===== config.mk =====
export PLATFORM = asap7
export DESIGN_NAME = funcao_lut_varredura
export DESIGN_NICKNAME = d
export VERILOG_FILES = /design/src/rtl/funcao_pkg.sv /design/src/rtl/contador_varredura.sv /design/src/rtl/funcao_lut_varredura.sv
export SDC_FILE = /design/constraint.sdc
export NUM_CORES = 1
export LEC_CHECK = 0
export BUFFER_PORTS_ARGS = -buffer_cell BUFx3_ASAP7_75t_R
export CORE_UTILIZATION = 56
export CORNER = BC
export DETAILED_ROUTE_END_ITERATION = 8
export GPL_TIMING_DRIVEN = 1
export PLACE_DENSITY = 0.91
export SYNTH_ARGS = -nofsm -noshare
export SYNTH_HDL_FRONTEND = slang
export SYNTH_HIERARCHICAL = 1
export SYNTH_MINIMUM_KEEP_SIZE = 0
export SYNTH_SLANG_ARGS = --single-unit

===== constraint.sdc =====
# times in ps, capacitances in fF
create_clock -name clk -period 230 [get_ports clk]
set_clock_uncertainty 10 [all_clocks]
set_input_delay 46 -clock clk [delete_from_list [all_inputs] [get_ports clk]]
set_output_delay 46 -clock clk [all_outputs]
set_load 1 [all_outputs]

===== src/rtl/funcao_pkg.sv =====
// Shared definitions for the programmable LUT function unit with truth-table sweep.
package funcao_pkg;

    typedef enum logic [1:0] {
        ST_IDLE  = 2'd0,
        ST_SWEEP = 2'd1,
        ST_DONE  = 2'd2
    } state_e;

    localparam int unsigned N_MIN = 1;
    localparam int unsigned N_MAX = 6;

    function automatic bit n_legal(input int unsigned n);
        return (n >= N_MIN) && (n <= N_MAX);
    endfunction

endpackage


===== src/rtl/contador_varredura.sv =====
// Up-counter with synchronous clear and enable; clear and enable together yield 1.
module contador_varredura #(
    parameter int unsigned W = 4
) (
    input  logic         clk_i,
    input  logic         rst_ni,
    input  logic         clr_i,
    input  logic         en_i,
    output logic [W-1:0] q_o,
    output logic         last_o
);

    logic [W-1:0] q_q, q_d;

    always_comb begin
        q_d = clr_i ? '0 : q_q;
        if (en_i) begin
            q_d = q_d + W'(1);
        end
    end

    always_ff @(posedge clk_i or negedge rst_ni) begin
        if (!rst_ni) begin
            q_q <= '0;
        end else begin
            q_q <= q_d;
        end
    end

    assign q_o    = q_q;
    assign last_o = (q_q == {W{1'b1}});

endmodule


===== src/rtl/funcao_lut_varredura.sv =====
// Programmable N-input Boolean function: single evaluations or a full truth-table sweep.
// Optional minterm counter enabled by defining FUNCAO_MINTERM_COUNT_EN.
module funcao_lut_varredura
    import funcao_pkg::*;
#(
    parameter int unsigned N    = 4,
    parameter int unsigned TT_W = 1 << N
) (
    input  logic            clk,
    input  logic            rst_n,
    input  logic            cfg_we,
    input  logic [TT_W-1:0] cfg_tt,
    input  logic            in_valid,
    input  logic [N-1:0]    in_x,
    output logic            in_ready,
    input  logic            sweep_start,
    output logic            out_valid,
    input  logic            out_ready,
    output logic [N-1:0]    out_x,
    output logic            out_f,
    output logic            sweep_busy,
    output logic            sweep_done
`ifdef FUNCAO_MINTERM_COUNT_EN
    ,
    output logic [N:0]      minterm_count
`endif
);

    if (!n_legal(N)) begin : g_bad_n
        $error("funcao_lut_varredura: N must be in 1..6");
    end

    state_e          state_q, state_d;
    logic [TT_W-1:0] tt_q, tt_d;
    logic            out_valid_q, out_valid_d;
    logic [N-1:0]    out_x_q, out_x_d;
    logic            out_f_q, out_f_d;
    logic            sweep_done_q, sweep_done_d;

    logic            slot_free;
    logic            load_en;
    logic [N-1:0]    load_x;
    logic            load_f;
    logic            idx_clr, idx_en, idx_last;
    logic [N-1:0]    idx;

    assign slot_free = !out_valid_q || out_ready;
    assign in_ready  = (state_q == ST_IDLE) && !sweep_start && slot_free;

    contador_varredura #(
        .W (N)
    ) u_idx (
        .clk_i  (clk),
        .rst_ni (rst_n),
        .clr_i  (idx_clr),
        .en_i   (idx_en),
        .q_o    (idx),
        .last_o (idx_last)
    );

    always_comb begin
        state_d      = state_q;
        tt_d         = tt_q;
        sweep_done_d = 1'b0;
        idx_clr      = 1'b0;
        idx_en       = 1'b0;
        load_en      = 1'b0;
        load_x       = '0;
        load_f       = 1'b0;
        case (state_q)
            ST_IDLE: begin
                if (cfg_we) begin
                    tt_d = cfg_tt;
                end
                if (sweep_start) begin
                    state_d = ST_SWEEP;
                    idx_clr = 1'b1;
                    // Entry 0 goes out on the start edge so results begin one cycle later.
                    if (slot_free) begin
                        load_en = 1'b1;
                        load_f  = tt_q[0];
                        idx_en  = 1'b1;
                    end
                end else if (in_valid && slot_free) begin
                    load_en = 1'b1;
                    load_x  = in_x;
                    load_f  = tt_q[in_x];
                end
            end
            ST_SWEEP: begin
                if (slot_free) begin
                    load_en = 1'b1;
                    load_x  = idx;
                    load_f  = tt_q[idx];
                    idx_en  = !idx_last;
                    if (idx_last) begin
                        state_d = ST_DONE;
                    end
                end
            end
            ST_DONE: begin
                if (slot_free) begin
                    state_d      = ST_IDLE;
                    sweep_done_d = 1'b1;
                end
            end
            default: state_d = ST_IDLE;
        endcase
    end

    always_comb begin
        out_valid_d = load_en || (out_valid_q && !out_ready);
        out_x_d     = load_en ? load_x : out_x_q;
        out_f_d     = load_en ? load_f : out_f_q;
    end

    always_ff @(posedge clk or negedge rst_n) begin
        if (!rst_n) begin
            state_q      <= ST_IDLE;
            tt_q         <= '0;
            out_valid_q  <= 1'b0;
            out_x_q      <= '0;
            out_f_q      <= 1'b0;
            sweep_done_q <= 1'b0;
        end else begin
            state_q      <= state_d;
            tt_q         <= tt_d;
            out_valid_q  <= out_valid_d;
            out_x_q      <= out_x_d;
            out_f_q      <= out_f_d;
            sweep_done_q <= sweep_done_d;
        end
    end

    assign out_valid  = out_valid_q;
    assign out_x      = out_x_q;
    assign out_f      = out_f_q;
    assign sweep_busy = (state_q != ST_IDLE);
    assign sweep_done = sweep_done_q;

`ifdef FUNCAO_MINTERM_COUNT_EN
    logic load_sweep, out_sweep_q, out_sweep_d, mc_en, mc_last_unused;

    // Marks slot contents produced by a sweep, so single evaluations never count.
    assign load_sweep  = (state_q != ST_IDLE) || sweep_start;
    assign out_sweep_d = load_en ? load_sweep : out_sweep_q;
    assign mc_en       = out_valid_q && out_ready && out_sweep_q && out_f_q;

    always_ff @(posedge clk or negedge rst_n) begin
        if (!rst_n) begin
            out_sweep_q <= 1'b0;
        end else begin
            out_sweep_q <= out_sweep_d;
        end
    end

    contador_varredura #(
        .W (N + 1)
    ) u_minterm (
        .clk_i  (clk),
        .rst_ni (rst_n),
        .clr_i  (idx_clr),
        .en_i   (mc_en),
        .q_o    (minterm_count),
        .last_o (mc_last_unused)
    );
`endif

endmodule


==> impl_metrics.toml, run 1 <==
[synthesis]
synth.avg_cell_area_um2 = 0.132
synth_cells = 196
ys_seq_area_share_pct = 42.4
synth_seq_cells = 29
synthTopCellsByArea = "DFFASRHQNx1, NAND2x1, OA211x2"
synth_top_area_share_pct = 42.4
synth_area_um2 = 25.9
synth_area_leader_cell = "DFFASRHQNx1"
yosys.cell_types.count = 28
ys_warn_count = 33

[floorplanning]
start_util_pct = 59.3
die_h_um = 8.81
core-area_um2 = 43.7
io_pins = 35
rows = 24
dieArea_um2 = 77.5
fp.dieW_um = 8.81

[timing]
grt_setup_unrepaired = "false"
tns_ps = 0
slew_violations = 0
timing.hold.ws_ps = 4.45
period_needed_ps = 214
period_share_pct = 92.9
slew_headroom_pct = 79.1
worst_pin_slew_ps = 66.9
fmax_mhz = 4680
setup_viol = 0
hold_violations = 0

[global_route]
gr-total-overflow = 0
grtUsageTotal_pct = 7.97
grt_first_pass_wirelength_um = 792
grt_max_degree = 30
grt_pass1_vias = 1827

[pwr]
p_clk_share_pct = 10.4
p_int_w = 0.000692
power_switching_share_pct = 37.1
ir_drop_uv = 5960
comb_power_share_pct = 53.9
p_switching_w = 0.000409
p_per_area_mw_per_mm2 = 34900
leakage_nw = 16.0
seq_power_share_pct = 35.6

[clock_network]
worstSkewPairLatency_ps = 36
holdBufCountCts = 0
clkTransAtPathRegs_ps = 18
cts-buffers-inserted = 5
htree_levels = 2
cts_resized = 0
cts.path.max_buffers = 2
postCtsSetupBuffers = 0
cts_tree = "done"
cts_root_buf = "BUFx2"
cts_num_sinks = 29

[setup_path]
critPathRequiredTime_ps = 244
r2r-start = "u_idx/q_o[1]"
path_cells = "OR2x2 > OR3x1 > INVx1 > NOR2x1 > AO21x1 > AND2x2 > INVx1 > OR3x1 > AND3x1"
crit_type = "register to register"
slowest_delay_ps = 49
endpoint_kind = "register"
startpoint_type = "register"
cp_max_fo = 4
critPathArrivalTime_ps = 228
critPathLaunch = "u_idx/q_o[1]"
slowest_stage = "DFFASRHQNx1"
r2r_slack_ps = 16

[cells_and_area]
drive_gt1_share_pct = 35.8
n_antenna_cell = 0
nets = 286
mostFrequentLayoutCell = "BUFx3"
syn2layout_area_growth_pct = 21.7
fin_util_pct = 72.2
layout_common_cells = "BUFx3, INVx1, DFFASRHQNx1, TIEHIx1, NAND2x1"
fillers = 250

[routing]
vias = 1952
routed_wirelength_um = 461
vias_per_cell = 6.34
first_pass_iters = 3
drc = 0
drtIter0Drc = 45
wire_per_inst_um = 1.50
final_antenna_net_count = 0

[flow_run]
max-cap-violations = 0

[place]
dp_hpwl_um = 360
io_buffers = 34
place_congestion = 0.509

[worst_hold_path]
hp-class = "input port to asynchronous set/reset pin"

[outcome]
status = "complete, no violations"
## worst max-delay path: cells and delay by family (launching register included)
kind | cells | cell delay [ps]
and+or+nand+nor | 6 | 102
AOI/OAI and AO/OA | 1 | 17
DFF | 1 | 49
buffers and inverters | 2 | 23
## stage by stage
step / setup WS [ps] / cell area, um^2 / power, W / cells
3_5_place_dp: 19.3 / 31.0 / 0.000990 / 301
5_1_grt: 9.63 / 31.6 / 0.00114 / 308
3_3_place_gp: 23.6 / 31.0 / 0.000980 / 301
6_report: 16.3 / 31.6 / 0.00110 / 308
4_1_cts: 17.5 / 31.6 / 0.00110 / 308
2_1_floorplan: 21.9 / 27.1 / 0.000898 / 223
## kinds of logic (layout without fill, tap and decap cells)
kind of cell    Yosys count  after routing  share of synthesized area [%]
simple gates             69             69                           24.0
compound gates           55             55                           23.6
buf+inv                  40             77                           9.05
flops                    29             29                           42.4
other cells               2             29                          0.337
xor+xnor                  1              1                          0.618
## state kept, by name, summed over array words and instances, names as in the netlist
register	cells
out_x	4
sweep_done	1
out_f	1
tt_q	16
out_valid	1
u_idx/q_o	4
state_q	2
## worst paths after layout
kind                       cells after the start           end
min in group clk                               2      tt_q[13]
setup reg to reg                               9  u_idx/q_o[2]
setup / recovery                               9  u_idx/q_o[2]
hold / removal                                 1  u_idx/q_o[0]
max in group asynchronous                      1      tt_q[14]
hold reg to reg                                2      out_x[2]
## power groups by stage
stage	registers, W	clock network [W]	logic, W
2_1_floorplan	0.000385	0	0.000513
3_3_place_gp	0.000396	0	0.000584
3_5_place_dp	0.000398	0	0.000591
4_1_cts	0.000393	0.000115	0.000593
5_1_grt	0.000399	0.000121	0.000620
6_report	0.000392	0.000115	0.000594
## cell usage after synthesis
cell         instances
AO31x2               1
AO21x1              18
OR2x2                3
INVx1               30
OA31x2               1
INVx2                1
TIEHIx1              2
AO21x2               1
OA211x2             18
BUFx2                3
XNOR2x2              1
OR3x1                8
NOR2x1              11
AND3x1               6
AND2x4               1
BUFx6f               2
AND4x1               1
DFFASRHQNx1         29
AND5x1               1
AO221x1              4
OAI21x1              3
BUFx4f               4
OR4x1                2
OA33x2               1
AND4x2               2
OA21x2               8
NAND2x1             25
AND2x2               9
## per-layer routing
layer	GRT usage, %	vias to the layer above	wire [um]
M1	-	756	-
M3	15.0	132	220
M7	0	-	0
M5	3.82	0	27
M2	17.5	1039	161
M6	0	0	0
M4	2.90	25	51
## area by class of cell
class | count | area [um^2] | share of cell area, %
Clock buffer | 7 | 0.612 | 1.94
Inverter | 31 | 1.37 | 4.34
Multi-Input combinational cell | 125 | 12.5 | 39.6
Sequential cell | 29 | 11.0 | 34.8
Tap cell | 48 | 1.40 | 4.43
Tie cell | 29 | 1.27 | 4.02
Timing Repair Buffer | 39 | 3.41 | 10.8
No activity file was read; power rests on OpenSTA's default activity.
==> inputs of run 2 (changes only) <==
--- a/config.mk
+++ b/config.mk
@@ -6,10 +6,13 @@
 export NUM_CORES = 1
 export LEC_CHECK = 0
 export BUFFER_PORTS_ARGS = -buffer_cell BUFx3_ASAP7_75t_R
-export CORE_UTILIZATION = 56
+export CELL_PAD_IN_SITES_DETAIL_PLACEMENT = 0
+export CELL_PAD_IN_SITES_GLOBAL_PLACEMENT = 1
+export CORE_UTILIZATION = 44
 export CORNER = BC
 export DETAILED_ROUTE_END_ITERATION = 8
 export GPL_TIMING_DRIVEN = 1
+export MAX_ROUTING_LAYER = M5
 export PLACE_DENSITY = 0.91
 export SYNTH_ARGS = -nofsm -noshare
 export SYNTH_HDL_FRONTEND = slang
==> run 2 against run 1 <==
  * Critical path depth is the same
  * First-iteration DRC count grew 60%
  * Setup slack lost 7.7 ps
  * Largest power group unchanged
  * Highest routed layer unchanged
==> impl_metrics.toml, run 2 (same netlist as run 1, synthesis figures left out) <==
[setup_path]
path_cells = "OR2x2 > OR3x1 > INVx1 > NOR2x1 > AO21x1 > AND2x2 > INVx1 > OR3x1 > AND3x1"
cp_max_fo = 4
critPathRequiredTime_ps = 243
critPathArrivalTime_ps = 235
startpoint_type = "register"
endpoint_kind = "register"
slowest_stage = "DFFASRHQNx1"
slowest_delay_ps = 54
crit_type = "register to register"

[global_route]
gr-total-overflow = 0
grt_pass1_vias = 1726
grt_max_degree = 30
grtUsageTotal_pct = 8.70
grt_first_pass_wirelength_um = 779

[cells_and_area]
drive_gt1_share_pct = 35.5
layout_common_cells = "BUFx3, INVx1, DFFASRHQNx1, TIEHIx1, NAND2x1"
mostFrequentLayoutCell = "BUFx3"
nets = 284
syn2layout_area_growth_pct = 23.0
largest_register = "tt_q"
n_antenna_cell = 0
largest_reg_flops = 16

[routing]
final_antenna_net_count = 0
vias_per_cell = 5.99
wl_m3_um = 213
vias = 1886
wl_m2_um = 188
wire_per_inst_um = 1.46
routed_wirelength_um = 460
first_pass_iters = 2
m4_wirelength_um = 39
drc = 0
drtIter0Drc = 72

[pwr]
total_power_w = 0.00113
ir_drop_uv = 6630
p_per_area_mw_per_mm2 = 35500
leakage_nw = 16.1

[clock_network]
cts.path.max_buffers = 2
clkTransAtPathRegs_ps = 19
worstSkewPairLatency_ps = 36
htree_levels = 2
cts_tree = "done"
cts_root_buf = "BUFx2"
cts_resized = 0
postCtsSetupBuffers = 0
cts-buffers-inserted = 5
holdBufCountCts = 0
cts_num_sinks = 29

[outcome]
status = "complete, no violations"

[timing]
period_needed_ps = 221
setup_viol = 0
grt_setup_unrepaired = "false"
period_share_pct = 96.3
fmax_mhz = 4520
worst_pin_slew_ps = 69.0
slew_headroom_pct = 78.5
slew_violations = 0
tns_ps = 0
hold_violations = 0

[flow_run]
max-cap-violations = 0

[place]
io_buffers = 34
dp_hpwl_um = 357
place_congestion = 0.556

[floorplanning]
core-area_um2 = 57.6
die_h_um = 9.68
io_pins = 35
start_util_pct = 45.1
dieArea_um2 = 93.6
rows = 28
fp.dieW_um = 9.68

[worst_hold_path]
hp-class = "input port to asynchronous set/reset pin"
## run 2: cell types whose count changed in the layout (fill, tap and decap cells not counted)
cell,before,now
BUFx8,1,0
BUFx3,39,37
BUFx12,0,2
## run 2: worst paths after layout
| path | from | endpoint | slack (ps) | cells past startpoint |
|---|---|---|---|---|
| min reg2reg | out_x[1] | out_x[1] | 39 | 2 |
| max reg2reg | u_idx/q_o[0] | u_idx/q_o[2] | 9 | 9 |
| min in group clk | cfg_tt[5] | tt_q[5] | 9 | 2 |
| min | rst_n | tt_q[11] | 5 | 1 |
| max | u_idx/q_o[0] | u_idx/q_o[2] | 9 | 9 |
| max in group asynchronous | rst_n | tt_q[3] | 190 | 1 |
## run 2: power breakdown
part / internal, W / leakage (nW) / switching [W]
Clock: 0.0000930 / 0.718 / 0.0000650
Combinational: 0.000314 / 12.0 / 0.000264
Sequential: 0.000316 / 3.36 / 0.0000803
Total: 0.000723 / 16.1 / 0.000409
## run 2: worst max-delay path, delay by kind of cell, from the launching register on
family / cells / cell delay [ps]
buf+inv: 2 / 23
compound gates: 1 / 18
simple gates: 6 / 104
flops: 1 / 54
## run 2: final cells by class
class	count	area [um^2]
clock buffer	8	0.904
tie	29	1.27
fill	346	25.6
timing repair buffer	37	3.24
tap	56	1.63
sequential	29	11.0
inverter	31	1.37
multi-input combinational	125	12.5
## run 2: layer usage
layer,share of wire (%),GRT usage (%)
M7,0,-
M4,8.5,2.61
M5,4.1,2.35
M2,41,15.6
M3,46,12.3
M6,0,-
## run 2: stage by stage
stage	setup WS (ps)	std cells	utilization [%]	instance area (um^2)	hold WS (ps)
6_report	8.55	315	55.4	31.9	5.39
5_1_grt	3.12	315	55.4	31.9	3.89
4_1_cts	10.2	315	55.4	31.9	5.13
3_5_place_dp	13.2	307	53.9	31.0	39.5
3_3_place_gp	16.2	307	53.9	31.0	39.4
2_1_floorplan	21.9	223	-	27.1	19.1
==> inputs of run 3 (changes only) <==
--- a/config.mk
+++ b/config.mk
@@ -8,12 +8,12 @@
 export BUFFER_PORTS_ARGS = -buffer_cell BUFx3_ASAP7_75t_R
 export CELL_PAD_IN_SITES_DETAIL_PLACEMENT = 0
 export CELL_PAD_IN_SITES_GLOBAL_PLACEMENT = 1
-export CORE_UTILIZATION = 44
+export CORE_UTILIZATION = 40
 export CORNER = BC
 export DETAILED_ROUTE_END_ITERATION = 8
 export GPL_TIMING_DRIVEN = 1
 export MAX_ROUTING_LAYER = M5
-export PLACE_DENSITY = 0.91
+export PLACE_DENSITY = 0.84
 export SYNTH_ARGS = -nofsm -noshare
 export SYNTH_HDL_FRONTEND = slang
 export SYNTH_HIERARCHICAL = 1
==> constraint.sdc (replaced) <==
# times in ps, capacitances in fF
create_clock -name clk -period 270 [get_ports clk]
set_clock_uncertainty 10 [all_clocks]
set_input_delay 54 -clock clk [delete_from_list [all_inputs] [get_ports clk]]
set_output_delay 54 -clock clk [all_outputs]
set_load 1 [all_outputs]
==> run 3 against run 2 <==
  * Routed wire length shrank 0.43%
  * Via count shrank 1.7%
  * Register-to-register slack gained 35 ps
==> impl_metrics.toml, run 3 (same netlist as run 1, synthesis figures left out) <==
[outcome]
status = "complete, no violations"

[clock_network]
htree_levels = 2
clkTransAtPathRegs_ps = 20
worstSkewPairLatency_ps = 36
holdBufCountCts = 0
cts_tree = "done"
cts-buffers-inserted = 5
postCtsSetupBuffers = 0
cts.path.max_buffers = 2
cts_root_buf = "BUFx2"
cts_resized = 0
cts_num_sinks = 29

[cells_and_area]
mostFrequentLayoutCell = "BUFx3"
largest_register = "tt_q"
largest_reg_flops = 16
n_antenna_cell = 0
nets = 282
syn2layout_area_growth_pct = 21.5
layout_common_cells = "BUFx3, INVx1, DFFASRHQNx1, TIEHIx1, NAND2x1"
drive_gt1_share_pct = 34.8
finalNonFillerCells = 314

[global_route]
grtUsageTotal_pct = 7.73
grt_pass1_vias = 1700
grt_max_degree = 30
grt_first_pass_wirelength_um = 764
gr-total-overflow = 0

[floorplanning]
io_pins = 35
dieArea_um2 = 101
core-area_um2 = 62.6
die_h_um = 10.1
rows = 29
start_util_pct = 41.4
fp.dieW_um = 10.1

[routing]
vias_per_cell = 5.90
routed_wirelength_um = 458
wl_m3_um = 214
vias = 1854
m4_wirelength_um = 33
final_antenna_net_count = 0
first_pass_iters = 4
wl_m2_um = 195
drc = 0
routed.top_layer = "M5"
drtIter0Drc = 55
wire_per_inst_um = 1.46

[setup_path]
reg2reg_to = "out_f"
startpoint_type = "register"
crit_buf_inv = 1
critPathLaunch = "state_q[1]"
crit_family = "flip-flops"
critPathRequiredTime_ps = 206
ff2ff_path_depth = 6
critPathArrivalTime_ps = 165
r2r_slack_ps = 43
slowest_delay_ps = 65
path_cells = "OA21x2 > AND3x1 > BUFx3"
cp_num_cells = 3
cp_max_fo = 9
slowest_stage = "DFFASRHQNx1"
endpoint_kind = "output port"
crit_path_end = "in_ready"
r2r-start = "u_idx/q_o[0]"
crit_type = "register to output port"

[worst_hold_path]
hp-class = "input port to asynchronous set/reset pin"

[timing]
slew_headroom_pct = 68.5
worst_pin_slew_ps = 101
period_needed_ps = 229
fmax_mhz = 4370
slew_violations = 0
grt_setup_unrepaired = "false"
tns_ps = 0
setup_viol = 0
period_share_pct = 84.8
hold_violations = 0

[pwr]
leakage_nw = 15.6
p_per_area_mw_per_mm2 = 29200
ir_drop_uv = 4760

[place]
dp_hpwl_um = 361
dpl.cell_count = 307
io_buffers = 34
place_congestion = 0.592

[flow_run]
max-cap-violations = 0
run 3: how the worst min path moves through the flow:
stage,from,endpoint,cells past startpoint
6_report,rst_n,tt_q[13],1
5_1_grt,rst_n,tt_q[11],1
4_1_cts,rst_n,tt_q[11],1
3_5_place_dp,out_x[2],out_x[2],2
3_3_place_gp,out_x[3],out_x[3],2
2_1_floorplan,rst_n,out_f,0
run 3: final cells by class:
cell class	count	area [um^2]
repair buffers	35	3.06
inverters	31	1.37
tie cells	29	1.27
flip-flops and latches	29	11.0
clock buffers	7	0.612
fillers	372	31.1
multi-input cells	125	12.5
well taps	58	1.69
run 3: where the power goes:
group | internal [W] | total [W] | switching, W
combinational | 0.000264 | 0.000484 | 0.000220
clock | 0.0000461 | 0.0000975 | 0.0000514
sequential | 0.000269 | 0.000340 | 0.0000704
total | 0.000580 | 0.000921 | 0.000342
run 3: stage by stage:
stage	util [%]	instance area [um^2]	total power (W)	hold WS (ps)	setup slack, ps
after CTS	50.3	31.5	0.000926	13.0	39.4
after global routing	50.3	31.5	0.000957	10.9	32.6
after global placement	49.4	30.9	0.000827	39.4	49.9
after floorplan	-	27.1	0.000765	27.1	61.9
after detailed placement	49.4	30.9	0.000829	39.5	47.8
final	50.3	31.5	0.000921	11.4	41.1
run 3: layer usage:
| metal | GRT usage [%] | vias to the layer above |
|---|---|---|
| M5 | 1.91 | 0 |
| M3 | 11.2 | 82 |
| M4 | 2.29 | 22 |
| M2 | 13.7 | 1002 |
| M6 | - | 0 |
| M1 | - | 748 |
| M7 | - | - |
run 3: worst register-to-register path: cells and delay by family, from the launching register on:
family	cells	stage delay [ps]
buffers and inverters	1	48
AND/OR/NAND/NOR	2	42
flip-flops	1	53
AO/OA/AOI/OAI	3	62
